--- config.mk ---
export PLATFORM = ihp-sg13g2
export DESIGN_NAME = stack_drain
export DESIGN_NICKNAME = d
export VERILOG_FILES = /design/src/rtl/stack_pkg.sv /design/src/rtl/stream_oreg.sv /design/src/rtl/stack_drain.sv
export SDC_FILE = /design/constraint.sdc
export NUM_CORES = 1
export LEC_CHECK = 0
export BUFFER_PORTS_ARGS = -buffer_cell sg13g2_buf_2
export CORE_AREA = 18 18 89 92
export CTS_CLUSTER_SIZE = 5
export DETAILED_ROUTE_END_ITERATION = 8
export DIE_AREA = 0 0 107 110
export PLACE_DENSITY_LB_ADDON = 0.3
export SLEW_MARGIN = 20
export SYNTH_ARGS = -nofsm -noshare
export SYNTH_HDL_FRONTEND = slang
export SYNTH_SLANG_ARGS = --single-unit
--- constraint.sdc ---
create_clock -name clk -period 2.8 [get_ports clk]
set_clock_uncertainty 0.15 [all_clocks]
set_input_delay 0.56 -clock clk [delete_from_list [all_inputs] [get_ports clk]]
set_output_delay 0.56 -clock clk [all_outputs]
set_load 0.01 [all_outputs]
--- src/rtl/stack_pkg.sv ---
// Shared definitions for the LIFO stack and its pop-side drain reader.
// The length-width helper keeps the stack and its readers agreeing on field widths.
package stack_pkg;

  typedef enum logic [1:0] {
    IDLE  = 2'd0,
    DRAIN = 2'd1,
    FLUSH = 2'd2
  } drain_state_t;

  // Width of a field that must represent every count from 0 up to depth.
  function automatic int len_w(input int depth);
    return $clog2(depth + 1);
  endfunction

endpackage

--- src/rtl/stream_oreg.sv ---
// Single-entry valid/ready output register: a load captures a beat, which is
// held stable until the consumer accepts it.
module stream_oreg #(
  parameter int DW = 8
) (
  input  logic          clk,
  input  logic          aresetn,
  input  logic          load,
  input  logic [DW-1:0] load_data,
  input  logic          load_last,
  input  logic          ready,
  output logic          valid,
  output logic [DW-1:0] data,
  output logic          last
);

  // NOTE: sequential state uses non-blocking assignments so every register
  // samples pre-edge values regardless of process evaluation order.
  always_ff @(posedge clk or negedge aresetn) begin
    if (!aresetn) begin
      valid <= 1'b0;
      data  <= '0;
      last  <= 1'b0;
    end else if (load) begin
      valid <= 1'b1;
      data  <= load_data;
      last  <= load_last;
    end else if (ready) begin
      valid <= 1'b0;
    end
  end

endmodule

--- src/rtl/stack_drain.sv ---
// Pop-side reader for the LIFO stack: drains N entries (top first) into a
// valid/ready stream with a last flag, and reports completion with a beat count.
module stack_drain
  import stack_pkg::*;
#(
  parameter  int DPT = 4,
  parameter  int DW  = 8,
  localparam int LW  = len_w(DPT)
) (
  input  logic          clk,
  input  logic          aresetn,
  input  logic          i_cmd_valid,
  input  logic [LW-1:0] i_cmd_len,
  output logic          o_cmd_ready,
  output logic          o_pop_en,
  input  logic [DW-1:0] i_pop_data,
  input  logic          i_empty,
  output logic          o_m_valid,
  output logic [DW-1:0] o_m_data,
  output logic          o_m_last,
  input  logic          i_m_ready,
  output logic          o_stall,
  output logic          o_done,
  output logic [LW-1:0] o_done_cnt
);

  drain_state_t  state, state_nxt;
  logic [LW-1:0] rem, cnt;
  logic [LW-1:0] len_c;
  logic          cmd_fire;
  logic          beat_accept;

  assign len_c       = (i_cmd_len > LW'(DPT)) ? LW'(DPT) : i_cmd_len;
  assign cmd_fire    = i_cmd_valid && o_cmd_ready;
  assign beat_accept = o_m_valid && i_m_ready;

  always_ff @(posedge clk or negedge aresetn) begin
    if (!aresetn) state <= IDLE;
    else          state <= state_nxt;
  end

  // NOTE: every combinational output gets a default first so no path
  // through the case statement can leave it unassigned and infer a latch.
  always_comb begin
    state_nxt = state;
    unique case (state)
      IDLE:    if (cmd_fire && len_c != '0) state_nxt = DRAIN;
      DRAIN:   if (o_pop_en && rem == LW'(1)) state_nxt = FLUSH;
      FLUSH:   if (beat_accept) state_nxt = IDLE;
      default: state_nxt = IDLE;
    endcase
  end

  // A pop needs stock on the stack, work left, and a free (or draining) output slot.
  always_comb begin
    o_cmd_ready = 1'b0;
    o_pop_en    = 1'b0;
    unique case (state)
      IDLE:    o_cmd_ready = 1'b1;
      DRAIN:   o_pop_en    = !i_empty && rem != '0 && (!o_m_valid || i_m_ready);
      default: ;
    endcase
  end

  always_ff @(posedge clk or negedge aresetn) begin
    if (!aresetn) begin
      rem        <= '0;
      cnt        <= '0;
      o_done     <= 1'b0;
      o_done_cnt <= '0;
      o_stall    <= 1'b0;
    end else begin
      o_done  <= 1'b0;
      o_stall <= (state == DRAIN) && i_empty && rem != '0;
      if (cmd_fire) begin
        rem <= len_c;
        cnt <= '0;
        if (len_c == '0) begin
          o_done     <= 1'b1;
          o_done_cnt <= '0;
        end
      end else if (o_pop_en) begin
        rem <= rem - LW'(1);
        cnt <= cnt + LW'(1);
      end
      if (state == FLUSH && beat_accept) begin
        o_done     <= 1'b1;
        o_done_cnt <= cnt;
      end
    end
  end

  stream_oreg #(.DW(DW)) u_oreg (
    .clk       (clk),
    .aresetn   (aresetn),
    .load      (o_pop_en),
    .load_data (i_pop_data),
    .load_last (rem == LW'(1)),
    .ready     (i_m_ready),
    .valid     (o_m_valid),
    .data      (o_m_data),
    .last      (o_m_last)
  );

endmodule

==> results of run 1 <==
synthesized netlist by cell type (all sizes together), types with 2 or more instances:
cell type   n
buf         3
a21oi       6
dfrbpq     23
nand2      13
inv         5
xnor2       2
nor2b       3
nand3b      3
o21ai       9
nand3       2
nand2b      4
nor2        4
mux2        9
nor3        4
critical path, cell delays in order:
cell and delay (ns):
buf_2 0.07, or4_1 0.34, inv_8 0.06, buf_2 0.09
layer usage:
metal | track usage (%) | up-vias | routed length [um]
Metal3 | 7.209 | 4 | 1622
Metal4 | 0 | 0 | 23
Metal1 | - | 416 | -
Metal2 | 10.21 | 341 | 1676
Metal5 | 0 | - | 0
cells by family after synthesis:
kind of cell / Yosys count / synth area share [%]
buf+inv: 8 / 5.608
compound gates: 15 / 7.129
flops: 23 / 59.03
mux: 9 / 9.316
xor+xnor: 2 / 1.521
simple gates: 37 / 17.40
stage by stage:
step	worst slack [ns]	instance area, um^2	utilization (%)
after floorplan	1.135	1909	-
after global placement	0.9890	2161	42.64
after detailed placement	0.9737	2161	42.64
after CTS	0.9716	2239	44.18
after global routing	0.9468	2239	44.18
final	0.9823	2239	44.18
power groups by stage:
stage	sequential [W]	clock, W	combinational [W]
3_5_place_dp	0.000695	0	0.000337
4_1_cts	0.000691	0.000141	0.000340
2_1_floorplan	0.000702	0	0.000226
6_report	0.000691	0.000137	0.000332
3_3_place_gp	0.000692	0	0.000332
5_1_grt	0.000702	0.000153	0.000373
final cells by class:
cell class | instances | area [um^2] | area share, %
Sequential cell | 23 | 1127 | 50.32
Multi-Input combinational cell | 63 | 675.0 | 30.15
Clock buffer | 5 | 72.58 | 3.241
Clock inverter | 1 | 5.443 | 0.2431
Inverter | 5 | 39.92 | 1.783
Timing Repair Buffer | 36 | 319.3 | 14.26
flip-flops by register name, summed over array words and instances, names as in the netlist:
signal	count
o_done_cnt	3
u_oreg.last	1
o_done	1
u_oreg.data	8
rem	3
u_oreg.valid	1
state	2
cnt	3
o_stall	1
cell usage in the layout (no fill, tap or decap):
cell / instances
inv_1: 5
buf_2: 32
a21oi_1: 6
or3_1: 1
nor3_1: 4
nand4_1: 1
nor2_1: 4
or4_1: 1
inv_8: 1
nand3_1: 2
xnor2_1: 2
nand3b_1: 3
nand2b_2: 1
mux2_2: 8
dfrbpq_1: 23
nor2b_1: 3
o21ai_1: 9
buf_4: 5
buf_1: 4
nand2b_1: 3
and2_1: 1
mux2_1: 1
nand2_1: 13
path summary, 6_finish.rpt:
| kind | slack (ns) | endpoint | cells after the start | from |
|---|---|---|---|---|
| max reg2reg | 1.35 | u_oreg.data[4] | 5 | state[1] |
| min in group asynchronous | 0.40 | o_done_cnt[0] | 1 | aresetn |
| max | 0.98 | o_pop_en | 4 | i_empty |
| min | 0.15 | u_oreg.last | 2 | u_oreg.last |
| max in group asynchronous | 1.80 | u_oreg.data[0] | 2 | aresetn |
| min reg2reg | 0.15 | u_oreg.last | 2 | u_oreg.last |
==> summary.txt, run 1 <==
Global route
  • Gr usage total: 4.291%
  • First-pass GRT wire length: 5292 um
  • Initial antenna violation count: 0
  • Vias in the first global route: 822
  • Largest net degree at the start of global routing: 9
  • Overflow left after global routing: 0

STA
  • Hold Slack: 0.1463 ns
  • Min Tclk post-route: 1.818 ns
  • Final Max Slew Viols: 0
  • Max-fanout violation count: 0
  • Fmax: 0.5501 GHz
  • Max_slew headroom: 89.80%
  • Slew at the pin closest to its max-slew limit: 0.2556 ns
  • Fin crit share: 64.92%
  • Final setup viols: 0
  • RSZ-0062 raised after global routing: no
  • Final setup TNS: 0 ns
  • Final Hold Viols: 0

Floorplan
  • Initial core utilization: 37.67%
  • Die height: 110 um
  • Die area: 11770 um^2
  • Core box area: 5068 um^2
  • Tap Count: 0
  • IO Count: 33
  • Chip width: 107 um
  • Cell Rows: 19

Clock network
  • CTS tree: done
  • Postcts setup bufs: 0
  • Htree depth: 2
  • CTS resizes: 0
  • Clk Latency, worst-skew pair: 0.19 ns
  • Num CTS Buffers: 5
  • Clk sinks: 23
  • CTS Buffer Depth: 2
  • Clock transition at path regs: 0.05 ns
  • Root Buffer: buf_4
  • Hold_buf cts: 0

Setup path
  • Crit path kind: input port to output port
  • Maximum fanout along the worst path: 7
  • Worst Path Required: 2.09 ns
  • Type of origin of the critical path: input port
  • Critical path capture point type: output port
  • CP arrival: 1.11 ns

Logic synthesis
  • Mean post-synth cell area: 20.31 um^2
  • Yosys reg bits: 23
  • Cell Area, Synth: 1909 um^2
  • Prevailing post-synth register cell: dfrbpq_1
  • Share of the synthesized area in the top cell type: 59.03%
  • Post-synthesis cell count: 94
  • Sequential area share after synthesis: 59.03%
  • Ranking of synthesized cells by area: dfrbpq_1, mux2_2, nand2_1
  • Yosys top cell by area: dfrbpq_1
  • Unique masters post-synth: 23
  • Mapped Nets: 110
  • Yosys warnings: 1

Detailed routing
  • DRT Wirelength: 3323 um
  • Number of remaining DRC errors: 0
  • Total vias in the final route: 761
  • Drt wl/cell: 24.98 um
  • Vias per cell: 5.722
  • First-pass DRT Iterations: 4
  • DRT iter0 DRCs: 24
  • Number of routed nets with antenna violations: 0

Final layout
  • Fraction of layout cells with a size suffix above 1: 35.34%
  • Fill count: 312
  • # diodes: 0
  • Area grow syn2layout: 17.30%
  • Non-filler instance count after layout: 133
  • Fin nets: 150

Power
  • Int Pwr: 0.0008787 W
  • VDD IR max: 0.003292 V
  • Net switching power: 0.0002813 W
  • Leak Pwr: 188.1 nW
  • Logic pwr share: 28.7%
  • PwrDens: 518.2 nW/um^2
  • Sequential Power Share: 59.5%
  • Clk pwr share: 11.8%
  • Switch share: 24.25%
  • Total power: 0.001160 W

Run
  • Max_cap viols: 0

Placement
  • Post-placement cell count: 127
  • Count of buffers from port buffering: 32
  • RePlAce Congestion: 0.5079
  • Hpwl dp: 2661 um

Worst hold path
  • Worst hold path class: register to register

Status
  • Status: completed
Note: power is estimated with default switching activity, not from simulation.
==> run 2, diff against run 1 <==
==> constraint.sdc (replaced) <==
create_clock -name clk -period 1.6 [get_ports clk]
set_clock_uncertainty 0.15 [all_clocks]
set_input_delay 0.32 -clock clk [delete_from_list [all_inputs] [get_ports clk]]
set_output_delay 0.32 -clock clk [all_outputs]
set_load 0.01 [all_outputs]
==> run 2 against run 1 <==
Sequential power rose by 75%. Register-to-register slack lost 1.1 ns. Final cell count is the same. First-iteration DRC count up 8.3%. Critical path type is now register to output port. Via count increased by 0.13%. Core utilization about the same. Worst hold slack worse by 0.0086 ns. Die area did not move.
==> summary.txt, run 2 (same netlist as run 1, synthesis figures left out) <==
Final layout
  • Most common cell after layout, fill and taps aside: buf_2
  • Final Util: 44.22%
  • # diodes: 0
  • Area grow syn2layout: 17.40%
  • Fraction of layout cells with a size suffix above 1: 36.09%
  • Largest register FFs: 8
  • Most frequent cells in the layout: buf_2, dfrbpq_1, nand2_1, o21ai_1, mux2_2
  • Fin area: 2241 um^2
  • Fin nets: 150
  • Largest reg by FF count: u_oreg.data

Setup path
  • FF-to-FF End: u_oreg.data[1]
  • Critical path capture point type: output port
  • R2r startpoint: rem[0]
  • Type of origin of the critical path: register
  • Worst Path Required: 1.13 ns
  • R2r setup slk: 0.23 ns
  • CP arrival: 1.05 ns
  • Crit path kind: register to output port
  • Maximum fanout along the worst path: 7
  • Reg2Reg Depth: 5

Clock network
  • CTS resizes: 0
  • Clk Latency, worst-skew pair: 0.19 ns
  • Root Buffer: buf_4
  • Clk sinks: 23
  • CTS Buffer Depth: 2
  • Clock transition at path regs: 0.04 ns
  • CTS tree: done
  • Htree depth: 2
  • Num CTS Buffers: 5
  • Hold_buf cts: 0
  • Postcts setup bufs: 0

Floorplan
  • IO Count: 33
  • Die area: 11770 um^2
  • Chip width: 107 um
  • Initial core utilization: 37.67%
  • Die height: 110 um
  • Cell Rows: 19
  • Tap Count: 0
  • Core box area: 5068 um^2

STA
  • Fmax: 0.6594 GHz
  • Final Hold Viols: 0
  • Hold Slack: 0.1377 ns
  • Final setup viols: 0
  • Min Tclk post-route: 1.516 ns
  • Max-fanout violation count: 0
  • Final Max Slew Viols: 0
  • RSZ-0062 raised after global routing: no
  • Slew at the pin closest to its max-slew limit: 0.2578 ns
  • Fin crit share: 94.78%
  • Max_slew headroom: 89.72%
  • Final setup TNS: 0 ns

Placement
  • RePlAce Congestion: 0.5026
  • Post-DP Area: 2163 um^2
  • Count of buffers from port buffering: 32
  • Hpwl dp: 2590 um

Detailed routing
  • Number of routed nets with antenna violations: 0
  • DRT Wirelength: 3308 um
  • Number of remaining DRC errors: 0
  • Drt wl/cell: 24.87 um
  • First-pass DRT Iterations: 2
  • DRT iter0 DRCs: 26
  • Vias per cell: 5.729
  • Total vias in the final route: 762

Power
  • Leak Pwr: 187.8 nW
  • Clk pwr share: 11.8%
  • Switch share: 23.97%
  • Logic pwr share: 28.4%
  • Sequential Power Share: 59.7%
  • PwrDens: 903.7 nW/um^2
  • VDD IR max: 0.008415 V
  • Net switching power: 0.0004854 W
  • Total power: 0.002025 W
  • Int Pwr: 0.001539 W

Global route
  • Largest net degree at the start of global routing: 9
  • Gr usage total: 4.157%
  • Overflow left after global routing: 0
  • First-pass GRT wire length: 5169 um
  • Initial antenna violation count: 0
  • Vias in the first global route: 814

Run
  • Max_cap viols: 0

Worst hold path
  • Hold_sp: u_oreg.last
  • WHS Path Cells: 2
  • Worst hold endpoint: u_oreg.last
  • Worst hold path class: register to register

Status
  • Status: completed
run 2: layout make-up:
type	instances	area, um^2
Multi-Input combinational cell	63	675.0
Clock inverter	1	5.443
Sequential cell	23	1127
Timing Repair Buffer	36	321.1
Clock buffer	5	72.58
Inverter	5	39.92
Fill cell	311	2827
run 2: how the worst max path moves through the flow:
stage	endpoint	start	cells past startpoint	slack, ns
6_report	o_pop_en	rem[0]	4	0.08
5_1_grt	o_pop_en	rem[0]	4	0.02
4_1_cts	o_pop_en	rem[0]	4	0.09
3_5_place_dp	u_oreg.data[2]	i_empty	5	0.18
3_3_place_gp	u_oreg.data[6]	i_empty	5	0.21
2_1_floorplan	o_pop_en	i_empty	4	0.41
run 2: layer usage:
metal	up-vias	GRT usage (%)	wire [um]
Metal1	414	-	-
Metal2	348	9.530	1634
Metal3	0	7.273	1673
Metal4	0	0	0
Metal5	-	0	0
run 2: per-stage QoR:
stage / cells / setup WS [ns]
5_1_grt: 133 / 0.01771
2_1_floorplan: 94 / 0.4148
4_1_cts: 133 / 0.08641
3_5_place_dp: 127 / 0.1803
3_3_place_gp: 127 / 0.2147
6_report: 133 / 0.08358
run 2: worst max-delay path: stages (launching register included):
cell,delay (ns)
dfrbpq_1,0.24
nor3_1,0.20
or4_1,0.27
inv_8,0.06
buf_2,0.09
run 2: power by group through the flow:
stage               Combinational, W  Clock, W  Sequential [W]
finish                      0.000576  0.000240         0.00121
detailed placement          0.000582         0         0.00122
global placement            0.000578         0         0.00122
global route                0.000642  0.000271         0.00123
CTS                         0.000588  0.000250         0.00121
floorplan                   0.000396         0         0.00123
==> run 3, diff against run 2 <==
==> constraint.sdc (replaced) <==
create_clock -name clk -period 1.6 [get_ports clk]
set_clock_uncertainty 0.15 [all_clocks]
set_input_delay 0.16 -clock clk [delete_from_list [all_inputs] [get_ports clk]]
set_output_delay 0.16 -clock clk [all_outputs]
set_load 0.01 [all_outputs]
==> run 3 against run 2 <==
Sequential share of layout area shrank 0.36 points. Register-to-register slack gained 0.03 ns. Final cell count grew 0.75%. Sequential power is essentially flat. Worst hold slack lost 0.13 ns. Maximum frequency grew 13%. Clock-buffer cell count is the same. Largest power group unchanged. Critical endpoint is now u_oreg.data[1].
==> summary.txt, run 3 (same netlist as run 1, synthesis figures left out) <==
Status
  • Status: completed

STA
  • Final worst-path setup slack: 0.2584 ns
  • Min Tclk post-route: 1.342 ns
  • Hold Slack: 0.01094 ns
  • Max_slew headroom: 88.94%
  • RSZ-0062 raised after global routing: no
  • Final setup TNS: 0 ns
  • Max-fanout violation count: 0
  • Final Max Slew Viols: 0
  • Fmax: 0.7454 GHz
  • Final Hold Viols: 0
  • Final setup viols: 0
  • Fin crit share: 83.85%
  • Slew at the pin closest to its max-slew limit: 0.2773 ns

Final layout
  • Multi-input logic area: 675.0 um^2
  • Area grow syn2layout: 18.25%
  • Most frequent cells in the layout: buf_2, dfrbpq_1, nand2_1, o21ai_1, mux2_2
  • Fraction of layout cells with a size suffix above 1: 35.82%
  • Fin nets: 151
  • # diodes: 0
  • Fin area: 2257 um^2
  • Most common cell after layout, fill and taps aside: buf_2
  • Fill count: 315
  • Largest reg by FF count: u_oreg.data
  • Storage cell area: 1127 um^2
  • Largest register FFs: 8

Global route
  • Initial antenna violation count: 0
  • Overflow left after global routing: 0
  • Gr usage total: 4.193%
  • First-pass GRT wire length: 5248 um
  • Vias in the first global route: 850
  • Largest net degree at the start of global routing: 9

Detailed routing
  • Total vias in the final route: 748
  • DRT Wirelength: 3277 um
  • Number of remaining DRC errors: 0
  • DRT iter0 DRCs: 27
  • Number of routed nets with antenna violations: 0
  • First-pass DRT Iterations: 4
  • Drt wl/cell: 24.46 um
  • Vias per cell: 5.582

Worst hold path
  • Worst hold path class: input port to register
  • WHS Path Cells: 3
  • Worst hold endpoint: o_stall
  • Hold_sp: i_empty

Run
  • Max_cap viols: 0

Power
  • PwrDens: 896.8 nW/um^2
  • Leak Pwr: 186.2 nW
  • Logic pwr share: 28.8%
  • Sequential Power Share: 59.5%
  • VDD IR max: 0.005169 V
  • Net switching power: 0.0004834 W
  • Total power: 0.002024 W
  • Switch share: 23.88%
  • Clk pwr share: 11.7%
  • Int Pwr: 0.001541 W

Setup path
  • CP arrival: 1.26 ns
  • R2r setup slk: 0.26 ns
  • Worst Path Required: 1.52 ns
  • Crit path kind: register to register
  • R2r startpoint: state[1]
  • Reg2Reg Depth: 5
  • Maximum fanout along the worst path: 8
  • FF-to-FF End: u_oreg.data[1]
  • Critical path capture point type: register
  • Type of origin of the critical path: register

Clock network
  • CTS tree: done
  • Postcts setup bufs: 0
  • CTS resizes: 0
  • CTS Buffer Depth: 2
  • Root Buffer: buf_4
  • Clk Latency, worst-skew pair: 0.19 ns
  • Clock transition at path regs: 0.04 ns
  • Clk sinks: 23
  • Num CTS Buffers: 5
  • Hold_buf cts: 1
  • Htree depth: 2

Placement
  • Hpwl dp: 2608 um
  • Post-DP Area: 2163 um^2
  • DP Worst Slack: 0.2655 ns
  • Count of buffers from port buffering: 32
  • RePlAce Congestion: 0.4989

Floorplan
  • Chip width: 107 um
  • Initial core utilization: 37.67%
  • Tap Count: 0
  • Die height: 110 um
  • IO Count: 33
  • Cell Rows: 19
  • Die area: 11770 um^2
  • Core box area: 5068 um^2
## run 3: cell type report
type                    count  area share [%]
flip-flops and latches     23           49.92
inverters                   5           1.768
clock buffers               5           3.215
multi-input cells          63           29.90
clock inverters             1          0.2412
repair buffers             37           14.95
## run 3: worst max-delay path by stage
stage             start             end  slack [ns]  depth (start not counted)
3_5_place_dp   state[1]  u_oreg.data[1]        0.27                          5
5_1_grt        state[1]  u_oreg.data[1]        0.16                          5
4_1_cts        state[1]  u_oreg.data[1]        0.24                          5
2_1_floorplan  state[1]  u_oreg.data[0]        0.47                          6
3_3_place_gp   state[1]  u_oreg.data[0]        0.30                          5
6_report       state[1]  u_oreg.data[1]        0.26                          5
## run 3: power groups by stage
stage                     Sequential (W)  Clock (W)  Combinational (W)
after CTS                        0.00121   0.000247           0.000592
after detailed placement         0.00122          0           0.000585
final                            0.00120   0.000236           0.000583
after global routing             0.00123   0.000269           0.000646
after global placement           0.00121          0           0.000580
after floorplan                  0.00123          0           0.000396
## run 3: stage by stage
step | util, % | std cells
2_1_floorplan | - | 94
3_3_place_gp | 42.68 | 127
3_5_place_dp | 42.68 | 127
4_1_cts | 44.54 | 134
5_1_grt | 44.54 | 134
6_report | 44.54 | 134
## run 3: critical path: stages, from the launching register on
cell      delay [ns]
dfrbpq_1        0.19
nand2b_2        0.14
or4_1           0.34
inv_8           0.06
buf_2           0.15
mux2_2          0.20
## run 3: per-layer routing
metal   track usage [%]  up-vias  wire length [um]
Metal5                0        -                 0
Metal4                0        0                25
Metal3            7.145        4              1626
Metal2            9.848      323              1625
Metal1                -      421                 -
